<file path="config.mk">
export PLATFORM = ihp-sg13g2
export DESIGN_NAME = bcd_updown_counter_7seg
export DESIGN_NICKNAME = d
export VERILOG_FILES = /design/src/rtl/seg7_pkg.sv /design/src/rtl/seg7_decode.sv /design/src/rtl/bcd_updown_counter_7seg.sv
export SDC_FILE = /design/constraint.sdc
export NUM_CORES = 1
export LEC_CHECK = 0
export BUFFER_PORTS_ARGS = -buffer_cell sg13g2_buf_2
export CORE_MARGIN = 25
export CORE_UTILIZATION = 60
export CTS_BUF_LIST = sg13g2_buf_8
export DETAILED_ROUTE_END_ITERATION = 8
export GPL_TIMING_DRIVEN = 1
export PLACE_DENSITY = 0.83
export REMOVE_ABC_BUFFERS = 1
export SYNTH_ARGS = -nofsm -noshare
export SYNTH_HDL_FRONTEND = slang
export SYNTH_SLANG_ARGS = --single-unit
export TNS_END_PERCENT = 30
</file>
<file path="constraint.sdc">
create_clock -name clk_100Mhz -period 1.7 [get_ports clk_100Mhz]
set_clock_uncertainty 0.2 [all_clocks]
set_input_delay 0.085 -clock clk_100Mhz [delete_from_list [all_inputs] [get_ports clk_100Mhz]]
set_output_delay 0.085 -clock clk_100Mhz [all_outputs]
set_load 0.005 [all_outputs]
</file>
<file path="src/rtl/seg7_pkg.sv">
// seg7_pkg: shared 7-segment codes, BCD conversion and counter-width helpers
package seg7_pkg;
   localparam logic [0:6] SEG_0     = 7'b0000001;
   localparam logic [0:6] SEG_1     = 7'b1001111;
   localparam logic [0:6] SEG_2     = 7'b0010010;
   localparam logic [0:6] SEG_3     = 7'b0000110;
   localparam logic [0:6] SEG_4     = 7'b1001100;
   localparam logic [0:6] SEG_5     = 7'b0100100;
   localparam logic [0:6] SEG_6     = 7'b0100000;
   localparam logic [0:6] SEG_7     = 7'b0001111;
   localparam logic [0:6] SEG_8     = 7'b0000000;
   localparam logic [0:6] SEG_9     = 7'b0000100;
   localparam logic [0:6] SEG_BLANK = 7'b1111111;
   localparam int DEF_TICK_DIV    = 100_000_000;
   localparam int DEF_REFRESH_DIV = 100_000;
   localparam int DEF_TICK_W      = $clog2(DEF_TICK_DIV);
   localparam int DEF_REFRESH_W   = $clog2(DEF_REFRESH_DIV);
   function automatic int cnt_w(input int n);
      return (n < 2) ? 1 : $clog2(n);
   endfunction
   function automatic logic [31:0] dec_to_bcd(input int unsigned value, input int digits);
      logic [31:0] r;
      int unsigned v;
      r = '0;
      v = value;
      for (int i = 0; i < 8; i++)
         if (i < digits) begin
            r[4*i+:4] = 4'(v % 10);
            v = v / 10;
         end
      return r;
   endfunction
endpackage

</file>
<file path="src/rtl/seg7_decode.sv">
// seg7_decode: BCD digit to active-low common-anode cathodes with blanking
module seg7_decode
   import seg7_pkg::*;
(
   input  logic [3:0] bcd_i,
   input  logic       blank_i,
   output logic [0:6] seg_o
);
   // non-decimal codes and the blank request both turn every segment off
   always_comb begin
      seg_o = SEG_BLANK;
      if (!blank_i)
         case (bcd_i)
            4'd0: seg_o = SEG_0;
            4'd1: seg_o = SEG_1;
            4'd2: seg_o = SEG_2;
            4'd3: seg_o = SEG_3;
            4'd4: seg_o = SEG_4;
            4'd5: seg_o = SEG_5;
            4'd6: seg_o = SEG_6;
            4'd7: seg_o = SEG_7;
            4'd8: seg_o = SEG_8;
            4'd9: seg_o = SEG_9;
            default: seg_o = SEG_BLANK;
         endcase
   end
endmodule

</file>
<file path="src/rtl/bcd_updown_counter_7seg.sv">
// bcd_updown_counter_7seg: BCD up/down counter with multiplexed 7-segment drive
module bcd_updown_counter_7seg
   import seg7_pkg::*;
#(
   parameter int NUM_DIGITS  = 4,
   parameter int MAX_VALUE   = 999,
   parameter int TICK_DIV    = DEF_TICK_DIV,
   parameter int REFRESH_DIV = DEF_REFRESH_DIV
) (
   input  logic                    clk_100Mhz,
   input  logic                    reset,
   input  logic                    en,
   input  logic                    up_down,
   input  logic                    load,
   input  logic [4*NUM_DIGITS-1:0] load_value,
   input  logic                    blank_lz,
   output logic [4*NUM_DIGITS-1:0] count_bcd,
   output logic                    wrap,
   output logic [NUM_DIGITS-1:0]   Anode_Activate,
   output logic [0:6]              seg_out
);
   localparam int W  = 4 * NUM_DIGITS;
   localparam int TW = cnt_w(TICK_DIV);
   localparam int RW = cnt_w(REFRESH_DIV);
   localparam int SW = cnt_w(NUM_DIGITS);
   localparam logic [31:0]  MAX_FULL = dec_to_bcd(MAX_VALUE, NUM_DIGITS);
   localparam logic [W-1:0] MAX_BCD  = MAX_FULL[W-1:0];
   logic [W-1:0]  count_q, count_d, load_fix, inc, dec;
   logic [TW-1:0] tick_cnt_q;
   logic [RW-1:0] ref_cnt_q;
   logic [SW-1:0] sel_q;
   logic [3:0]    cur_digit;
   logic          wrap_q, wrap_d, tick, ref_term, step, at_max, at_zero, carry, borrow, upper_nz;
   assign tick     = tick_cnt_q == TW'(TICK_DIV - 1);
   assign ref_term = ref_cnt_q == RW'(REFRESH_DIV - 1);
   assign step     = tick & en & ~load;
   assign at_max   = count_q == MAX_BCD;
   assign at_zero  = count_q == '0;
   // per-digit load sanitising and ripple BCD increment/decrement
   always_comb begin
      carry  = 1'b1;
      borrow = 1'b1;
      for (int i = 0; i < NUM_DIGITS; i++) begin
         load_fix[4*i+:4] = (load_value[4*i+:4] > 4'd9) ? 4'd0 : load_value[4*i+:4];
         inc[4*i+:4] = carry ? ((count_q[4*i+:4] == 4'd9) ? 4'd0 : count_q[4*i+:4] + 4'd1) : count_q[4*i+:4];
         dec[4*i+:4] = borrow ? ((count_q[4*i+:4] == 4'd0) ? 4'd9 : count_q[4*i+:4] - 4'd1) : count_q[4*i+:4];
         carry  = carry & (count_q[4*i+:4] == 4'd9);
         borrow = borrow & (count_q[4*i+:4] == 4'd0);
      end
   end
   // load beats tick; the modulus check replaces the ripple result at either end
   always_comb begin
      count_d = load ? ((load_fix > MAX_BCD) ? '0 : load_fix) :
                ~step ? count_q :
                up_down ? (at_max ? '0 : inc) : (at_zero ? MAX_BCD : dec);
      wrap_d  = step & (up_down ? at_max : at_zero);
   end
   // count, tick divider and digit-scan state
   always_ff @(posedge clk_100Mhz or posedge reset)
      if (reset) begin
         count_q    <= '0;
         wrap_q     <= 1'b0;
         tick_cnt_q <= '0;
         ref_cnt_q  <= '0;
         sel_q      <= '0;
      end else begin
         count_q    <= count_d;
         wrap_q     <= wrap_d;
         tick_cnt_q <= tick ? '0 : tick_cnt_q + 1'b1;
         ref_cnt_q  <= ref_term ? '0 : ref_cnt_q + 1'b1;
         if (ref_term)
            sel_q <= (sel_q == SW'(NUM_DIGITS - 1)) ? '0 : sel_q + 1'b1;
      end
   // pick the scanned digit and see whether it and everything above it is zero
   always_comb begin
      cur_digit = '0;
      upper_nz  = 1'b0;
      for (int i = 0; i < NUM_DIGITS; i++) begin
         if (SW'(i) == sel_q)
            cur_digit = count_q[4*i+:4];
         if (SW'(i) >= sel_q && count_q[4*i+:4] != 4'd0)
            upper_nz = 1'b1;
      end
   end
   assign Anode_Activate = ~(NUM_DIGITS'(1) << sel_q);
   assign count_bcd      = count_q;
   assign wrap           = wrap_q;
   seg7_decode u_dec (
      .bcd_i  (cur_digit),
      .blank_i(blank_lz & (sel_q != '0) & ~upper_nz),
      .seg_o  (seg_out)
   );
endmodule

</file>
==> results of run 1 <==
-- worst min path at each step --
stage,end,depth (start not counted)
after floorplan,count_bcd[13]$_DFFE_PP0P_,1
after global placement,count_bcd[8]$_DFFE_PP0P_,3
after detailed placement,count_bcd[8]$_DFFE_PP0P_,3
after CTS,count_bcd[1]$_DFFE_PP0P_,5
after global routing,count_bcd[0]$_DFFE_PP0P_,5
final,count_bcd[0]$_DFFE_PP0P_,5
-- cell usage in the layout (no fill, tap or decap), types with 2 or more instances in the layout --
| cell type | count |
|---|---|
| a21oi_2 | 2 |
| a221oi_1 | 4 |
| and4_1 | 7 |
| nand2b_1 | 7 |
| nand4_1 | 12 |
| o21ai_1 | 32 |
| nor4_1 | 6 |
| nand3_1 | 23 |
| buf_8 | 17 |
| inv_1 | 27 |
| nor3_1 | 18 |
| and3_1 | 7 |
| nand3b_1 | 2 |
| and2_1 | 9 |
| a21oi_1 | 21 |
| nor4_2 | 5 |
| nand2_1 | 28 |
| or3_1 | 3 |
| xnor2_1 | 32 |
| dlygate4sd3_1 | 19 |
| or4_1 | 2 |
| nor2_1 | 46 |
| xor2_1 | 17 |
| mux4_1 | 4 |
| a21o_1 | 8 |
| a22oi_1 | 9 |
| dfrbpq_2 | 10 |
| dfrbpq_1 | 53 |
| mux2_1 | 8 |
| nor2b_1 | 7 |
| buf_2 | 59 |
| or2_1 | 2 |
| buf_1 | 57 |
-- flip-flops by register name, summed over array words and instances, names as in the netlist --
name	cells
tick_cnt_q	27
wrap	1
ref_cnt_q	17
sel_q	2
count_bcd	16
-- critical path: stages, from the launching register on --
cell and delay (ps):
dfrbpq_1 260, buf_1 160, nand2b_1 90, nand3_1 60
nand3_1 80, a21oi_1 120, a21oi_1 60, dlygate4sd3_1 420
o21ai_1 80
-- logic make-up (layout without fill, tap and decap cells) --
kind of cell / after synthesis / count (layout) / share of synthesized area
AO/OA/AOI/OAI: 76 / 76 / 0.109
XOR/XNOR: 49 / 49 / 0.101
AND/OR/NAND/NOR: 187 / 187 / 0.246
buffers and inverters: 63 / 180 / 0.0639
multiplexers: 12 / 12 / 0.0423
flip-flops: 63 / 63 / 0.438
-- routing by layer --
layer   vias up  global-route usage
Metal2     1629               0.217
Metal3      131               0.106
Metal5        -                   0
Metal4        3            0.000929
Metal1     1835                   -
-- through the flow --
step,cell area [sq um],setup slack [ps],power [mW]
finish,8460,59.3,3.76
global route,8460,-42.5,3.90
CTS,8320,3.76,3.74
detailed placement,7580,14.0,2.57
global placement,7580,101,2.56
floorplan,6730,37.1,2.37
-- layout make-up --
class                           instances  area (sq um)  area share
Multi-Input combinational cell        324          3530       0.418
Sequential cell                        63          3100       0.367
Clock inverter                          1          5.44    0.000644
Inverter                               26           142      0.0167
Clock buffer                           17           401      0.0474
Timing Repair Buffer                  136          1270       0.151
-- repair_timing --
action	CTS	global route
pin swaps	0	13
setup buffers	1	13
hold endpoints to repair	13	0
endpoints found under the setup margin	4	25
hold buffers	19	0
gates resized for setup	2	19
-- report_power, final --
part	total, mW	switching, mW	internal, mW
Clock	1.12	0.398	0.726
Sequential	2.09	0.0361	2.05
Combinational	0.545	0.288	0.257
Total	3.76	0.721	3.03
==> flow_metrics.env, run 1 <==
export IMPL_status="finished with violations"
export IMPL_violations="fanout limit"
export IMPL_fanout_violations=1
export IMPL_drt_iter0_drc=322
export IMPL_wl_per_cell_um=24.3
export IMPL_vdd_ir_drop_max_v=0.00539
export IMPL_critPathLaunchType="register"
export IMPL_tightest_slew_ps=353
export IMPL_top_layer="Metal5"
export IMPL_track_usage=0.0778
export IMPL_cp_required_ps=1590
export IMPL_first_global_vias=3459
export IMPL_drc_errors=0
export IMPL_r2r_start="count_bcd[3]$_DFFE_PP0P_"
export IMPL_metal4_length_um=689
export IMPL_h_tree_depth=4
export IMPL_leakage_nw=241
export IMPL_hpwl_mm=10.0
export IMPL_n_antenna_cell=0
export IMPL_ys_ff_latch=63
export IMPL_fin_crit_sh=0.965
export IMPL_ys_flop_type="dfrbpq_1"
export IMPL_grt_pass1_wl_mm=22.0
export IMPL_synth_top_area_share=0.438
export IMPL_grt_antenna_before_repair=0
export IMPL_postRouteAntennaNets=0
export IMPL_die_height_um=158
export IMPL_arrival_ps=1530
export IMPL_cp_end_kind="register"
export IMPL_slew_limit_headroom=0.859
export IMPL_core_area_sq_um=11400
export IMPL_rsz0062_at_grt="true"
export IMPL_area_growth_pct=20.1
export IMPL_yosysWarnings=1
export IMPL_grt_overflow=0
export IMPL_drv_slew=0
export IMPL_ys_seq_area_frac=0.438
export IMPL_grt_max_degree=17
export IMPL_dieWidth_um=158
export IMPL_pin_count=50
export IMPL_rrSetupSlack_ps=60
export IMPL_hold_path_class="input pin to register"
export IMPL_vias_per_cell=6.35
export IMPL_ff2ff_path_depth=8
export IMPL_yosysMostFrequentCell="dfrbpq_1"
export IMPL_stdcell_count=567
export IMPL_cts_tree="done"
export IMPL_drt_metal2_wl_mm=7.68
export IMPL_initial_core_util=0.619
export IMPL_clk_latency_ps=220
export IMPL_timing_fmax_ghz=0.610
export IMPL_fin_nets=590
export IMPL_crit_end="count_bcd[3]$_DFFE_PP0P_"
export IMPL_hold_viol=0
export IMPL_crit_fanout=8
export IMPL_tns_ps=0
export IMPL_fin_crit_ps=1640
export IMPL_synth_common_cells="dfrbpq_1, nor2_1, buf_1, o21ai_1, xnor2_1"
export IMPL_hold_ws_ps=20.3
export IMPL_core_rowCount=28
export IMPL_ys_top_cells_by_area="dfrbpq_1, xnor2_1, nor2_1"
export IMPL_totalWireLength_mm=13.8
export IMPL_metal3_length_mm=5.35
export IMPL_rr_endpoint="count_bcd[3]$_DFFE_PP0P_"
export IMPL_avgSynthCellArea_sq_um=15.6
export IMPL_nFillCells=486
export IMPL_synth_area_leader_cell="dfrbpq_1"
export IMPL_dp_cells=516
export IMPL_root_buffer="buf_8"
export IMPL_startpoint="count_bcd[3]$_DFFE_PP0P_"
export IMPL_drtPass1Iterations=4
export IMPL_power_density_nw_per_um2=444
export IMPL_setup_viol=0
export IMPL_clk_pin_slew_ps=30
export IMPL_hp_start="load_value[3]"
export IMPL_maxCapViolations=0
export IMPL_cts_num_sinks=63
export IMPL_utilization=0.743
export IMPL_crit_type="register to register"
export IMPL_drive_gt1_frac=0.171
export IMPL_cts_buffers=17
export IMPL_routabilityCongestion=0.513
export IMPL_portBuffers=49
export IMPL_cts_max_path_buffers=2
export IMPL_ys_types=33
export IMPL_taps=0
export IMPL_die_area_sq_um=25100
export IMPL_syn_area_sq_um=7040
export IMPL_num_vias=3598
export IMPL_synthCells=450
Note: power is estimated with default switching activity, not from simulation.
==> run 2, diff against run 1 <==
CORE_ASPECT_RATIO = 1.25   (was unset)
==> run 2 against run 1 <==
Compared with the run above:
- the flow still finishes with violations (fanout limit)
- routed wire length down 0.15%
- final area down 0.84%
- worst setup slack worse by 11 ps
- cell count down 1.2%
- critical path type unchanged
- largest power group unchanged
==> flow_metrics.env, run 2 (synthesis gave the netlist of run 1 again) <==
export IMPL_setup_viol=0
export IMPL_cts_max_path_buffers=2
export IMPL_drv_slew=0
export IMPL_cts_tree="done"
export IMPL_drc_errors=0
export IMPL_crit_family="simple AND/OR/NAND/NOR gates"
export IMPL_rsz0062_at_grt="true"
export IMPL_hold_viol=0
export IMPL_fin_nets=583
export IMPL_postRouteAntennaNets=0
export IMPL_die_area_sq_um=25100
export IMPL_n_antenna_cell=0
export IMPL_utilization=0.746
export IMPL_first_global_vias=3373
export IMPL_area_growth_pct=19.1
export IMPL_crit_end="count_bcd[14]$_DFFE_PP0P_"
export IMPL_dieWidth_um=147
export IMPL_clk_pin_slew_ps=30
export IMPL_violations="fanout limit"
export IMPL_final_common_cell="buf_2"
export IMPL_routabilityCongestion=0.522
export IMPL_largest_register_ffs=27
export IMPL_hold_path_class="input pin to async pin"
export IMPL_drt_iter0_drc=263
export IMPL_dpl_cell_area_sq_um=7560
export IMPL_dp_cells=513
export IMPL_grt_max_degree=17
export IMPL_timing_fmax_ghz=0.605
export IMPL_wl_per_cell_um=24.5
export IMPL_stdcell_count=560
export IMPL_core_rowCount=31
export IMPL_cp_required_ps=1590
export IMPL_slowest_delay_ps=250
export IMPL_tns_ps=0
export IMPL_status="finished with violations"
export IMPL_top_register="tick_cnt_q"
export IMPL_maxCapViolations=0
export IMPL_final_cell_mix="buf_2, dfrbpq_1, buf_1"
export IMPL_leakage_nw=234
export IMPL_fanout_violations=1
export IMPL_initial_core_util=0.626
export IMPL_vdd_ir_drop_max_v=0.00536
export IMPL_taps=0
export IMPL_finalInstanceArea_sq_um=8390
export IMPL_h_tree_depth=4
export IMPL_clk_latency_ps=220
export IMPL_cp_end_kind="register"
export IMPL_hpwl_mm=10.3
export IMPL_grt_antenna_before_repair=0
export IMPL_ff2ff_path_depth=7
export IMPL_startpoint="tick_cnt_q[22]$_DFF_PP0_"
export IMPL_pin_count=50
export IMPL_crit_fanout=7
export IMPL_totalWireLength_mm=13.7
export IMPL_drive_gt1_frac=0.171
export IMPL_arrival_ps=1540
export IMPL_critPathLaunchType="register"
export IMPL_cp_depth=7
export IMPL_rrSetupSlack_ps=50
export IMPL_portBuffers=49
export IMPL_crit_slowest_cell="nor4_2"
export IMPL_fin_crit_sh=0.972
export IMPL_die_height_um=171
export IMPL_grt_pass1_wl_mm=21.7
export IMPL_rr_endpoint="count_bcd[14]$_DFFE_PP0P_"
export IMPL_r2r_start="tick_cnt_q[22]$_DFF_PP0_"
export IMPL_cts_buffers=17
export IMPL_fin_crit_ps=1650
export IMPL_drtPass1Iterations=5
export IMPL_grt_overflow=0
export IMPL_crit_type="register to register"
export IMPL_path_buf_inv=1
export IMPL_core_area_sq_um=11200
export IMPL_root_buffer="buf_8"
export IMPL_cts_num_sinks=63
export IMPL_vias_per_cell=6.49
export IMPL_track_usage=0.0761
export IMPL_tightest_slew_ps=379
export IMPL_num_vias=3636
export IMPL_slew_limit_headroom=0.849
export IMPL_power_density_nw_per_um2=447
export IMPL_crit_chain="and4_1 -> nand4_1 -> nor4_2 -> o21ai_1 -> buf_2 -> or3_1 -> a21oi_1"
==> run 2: per-stage QoR <==
step                      power (mW)  setup slack, ps  hold WS, ps
after detailed placement        2.58             6.31         69.0
after floorplan                 2.37             37.1        -65.1
after global placement          2.56             83.0         72.1
after CTS                       3.75             3.60         7.96
after global routing            3.88            -29.1         15.5
final                           3.75             48.1         13.9
==> run 2: cell type report <==
| cell class | count | area (sq um) |
|---|---|---|
| Sequential cell | 63 | 3100 |
| Clock buffer | 17 | 401 |
| Multi-Input combinational cell | 324 | 3540 |
| Timing Repair Buffer | 129 | 1190 |
| Fill cell | 494 | 2860 |
| Clock inverter | 1 | 5.44 |
| Inverter | 26 | 142 |
==> run 2: worst min path at each step <==
stage / slack, ps / depth (start not counted) / from / to
2_1_floorplan: -70 / 1 / load / count_bcd[13]$_DFFE_PP0P_
3_3_place_gp: 70 / 1 / ref_cnt_q[3]$_DFF_PP0_ / ref_cnt_q[3]$_DFF_PP0_
3_5_place_dp: 70 / 3 / load_value[8] / count_bcd[8]$_DFFE_PP0P_
4_1_cts: 8 / 2 / reset / ref_cnt_q[1]$_DFF_PP0_
5_1_grt: 20 / 2 / reset / ref_cnt_q[2]$_DFF_PP0_
6_report: 10 / 2 / reset / ref_cnt_q[6]$_DFF_PP0_
==> run 2: what timing repair did <==
action,4_1_cts,5_1_grt
setup buffers,4,9
resized for setup,2,19
hold buffers,16,0
pin swaps,2,13
endpoints found under the hold margin,12,0
endpoints found under the setup margin,6,32
==> run 2: routing by layer <==
layer	GRT usage	vias up	routed length, um
Metal1	-	1822	-
Metal2	0.226	1644	7880
Metal3	0.0945	162	4940
Metal4	0.00111	8	894
Metal5	0	-	26
==> run 2: power by group <==
part           internal [mW]  switching, mW
clock                  0.726          0.402
combinational          0.249          0.282
sequential              2.05         0.0374
==> run 3, diff against run 2 <==
RECOVER_POWER = 100   (was unset)
==> run 3 against run 2 <==
Compared with the run above:
- the run still ends with fanout limit unresolved
- worst hold slack worse by 10 ps
- flip-flop and latch count unchanged
- final area down 0.48%
- count of clock-buffer cells in the layout unchanged
- critical path type unchanged
- critical endpoint unchanged
==> flow_metrics.env, run 3 (synthesis gave the netlist of run 1 again) <==
export IMPL_pre_cts_ws_ps=6.31
export IMPL_grt_antenna_before_repair=0
export IMPL_crit_type="register to register"
export IMPL_tightest_slew_ps=359
export IMPL_initial_core_util=0.626
export IMPL_finalPower_mw=3.74
export IMPL_vdd_ir_drop_max_v=0.00411
export IMPL_die_area_sq_um=25100
export IMPL_wl_per_cell_um=24.5
export IMPL_crit_fanout=7
export IMPL_h_tree_depth=4
export IMPL_rr_endpoint="count_bcd[14]$_DFFE_PP0P_"
export IMPL_maxCapViolations=0
export IMPL_fin_crit_sh=0.972
export IMPL_cp_required_ps=1590
export IMPL_setup_viol=0
export IMPL_area_growth_pct=18.6
export IMPL_portBuffers=49
export IMPL_drive_gt1_frac=0.138
export IMPL_drc_errors=0
export IMPL_fanout_violations=1
export IMPL_timing_fmax_ghz=0.605
export IMPL_track_usage=0.0761
export IMPL_slew_limit_headroom=0.857
export IMPL_rsz0062_at_grt="true"
export IMPL_r2r_start="tick_cnt_q[22]$_DFF_PP0_"
export IMPL_pin_count=50
export IMPL_drt_iter0_drc=248
export IMPL_hold_path_class="input pin to async pin"
export IMPL_first_global_vias=3373
export IMPL_critPathLaunchType="register"
export IMPL_cts_max_path_buffers=2
export IMPL_rrSetupSlack_ps=50
export IMPL_postRouteAntennaNets=0
export IMPL_fin_ws_ps=47.2
export IMPL_cts_buffers=17
export IMPL_grt_overflow=0
export IMPL_fin_nets=583
export IMPL_cts_tree="done"
export IMPL_n_antenna_cell=0
export IMPL_cts_num_sinks=63
export IMPL_power_density_nw_per_um2=448
export IMPL_final_common_cell="buf_1"
export IMPL_ff2ff_path_depth=7
export IMPL_nFillCells=510
export IMPL_final_cell_mix="buf_1, dfrbpq_1, nor2_1"
export IMPL_die_height_um=171
export IMPL_violations="fanout limit"
export IMPL_vias_per_cell=6.49
export IMPL_hold_viol=0
export IMPL_status="finished with violations"
export IMPL_core_rowCount=31
export IMPL_dieWidth_um=147
export IMPL_drv_slew=0
export IMPL_grt_pass1_wl_mm=21.7
export IMPL_num_vias=3634
export IMPL_grt_max_degree=17
export IMPL_top_register="tick_cnt_q"
export IMPL_totalWireLength_mm=13.7
export IMPL_fin_crit_ps=1650
export IMPL_routabilityCongestion=0.522
export IMPL_largest_register_ffs=27
export IMPL_drtPass1Iterations=5
export IMPL_taps=0
export IMPL_clk_latency_ps=220
export IMPL_cp_end_kind="register"
export IMPL_arrival_ps=1550
export IMPL_clk_pin_slew_ps=30
export IMPL_core_area_sq_um=11200
export IMPL_hpwl_mm=10.3
export IMPL_root_buffer="buf_8"
export IMPL_leakage_nw=232
## run 3: cell count changes in the layout (fill, tap and decap cells not counted)
| cell | before | now |
|---|---|---|
| and2_2 | 1 | 0 |
| buf_1 | 54 | 72 |
| buf_4 | 1 | 0 |
| and2_1 | 9 | 10 |
| buf_2 | 58 | 41 |
## run 3: stage by stage
stage	cells	util	TNS [ps]	area, sq um	hold WS, ps
6_report	560	0.742	0	8350	3.83
4_1_cts	551	0.736	0	8280	7.96
3_5_place_dp	513	0.672	0	7560	69.0
3_3_place_gp	513	0.672	0	7560	72.1
2_1_floorplan	413	-	0	6730	-65.1
5_1_grt	560	0.742	-154	8350	15.5
## run 3: worst max path at each step
stage / startpoint / endpoint / slack, ps / cells after the start
floorplan: tick_cnt_q[15]$_DFF_PP0_ / count_bcd[13]$_DFFE_PP0P_ / 40 / 6
global placement: tick_cnt_q[23]$_DFF_PP0_ / count_bcd[14]$_DFFE_PP0P_ / 80 / 7
detailed placement: tick_cnt_q[23]$_DFF_PP0_ / count_bcd[14]$_DFFE_PP0P_ / 6 / 7
CTS: tick_cnt_q[23]$_DFF_PP0_ / count_bcd[14]$_DFFE_PP0P_ / 4 / 7
global route: tick_cnt_q[8]$_DFF_PP0_ / tick_cnt_q[24]$_DFF_PP0_ / -30 / 6
finish: tick_cnt_q[22]$_DFF_PP0_ / count_bcd[14]$_DFFE_PP0P_ / 50 / 7
## run 3: area by class of cell
| type | count | area (sq um) | share of cell area |
|---|---|---|---|
| Inverter | 26 | 142 | 0.0170 |
| Sequential cell | 63 | 3100 | 0.372 |
| Clock buffer | 17 | 401 | 0.0480 |
| Timing Repair Buffer | 129 | 1160 | 0.138 |
| Multi-Input combinational cell | 324 | 3540 | 0.424 |
| Clock inverter | 1 | 5.44 | 0.000652 |
## run 3: metal layers
layer | vias up | track usage | wire [um]
Metal2 | 1641 | 0.226 | 7780
Metal4 | 4 | 0.00111 | 1010
Metal1 | 1821 | - | -
Metal3 | 168 | 0.0945 | 4930
Metal5 | - | 0 | 9
## run 3: power by group
part           internal, mW  switching, mW
registers              2.05         0.0372
logic                 0.241          0.282
clock network         0.727          0.404
## run 3: critical path, stage by stage, from the launching register on
cell	delay, ps
dfrbpq_2	200
and4_1	190
nand4_1	200
nor4_2	250
o21ai_1	130
buf_2	140
or3_1	150
a21oi_1	70
## run 3: timing repair
action | CTS | global route
pin swaps | 2 | 13
hold buffers | 16 | 0
endpoints found under the hold margin | 12 | 0
resized for setup | 2 | 19
setup buffers | 4 | 9
setup endpoints to repair | 6 | 32
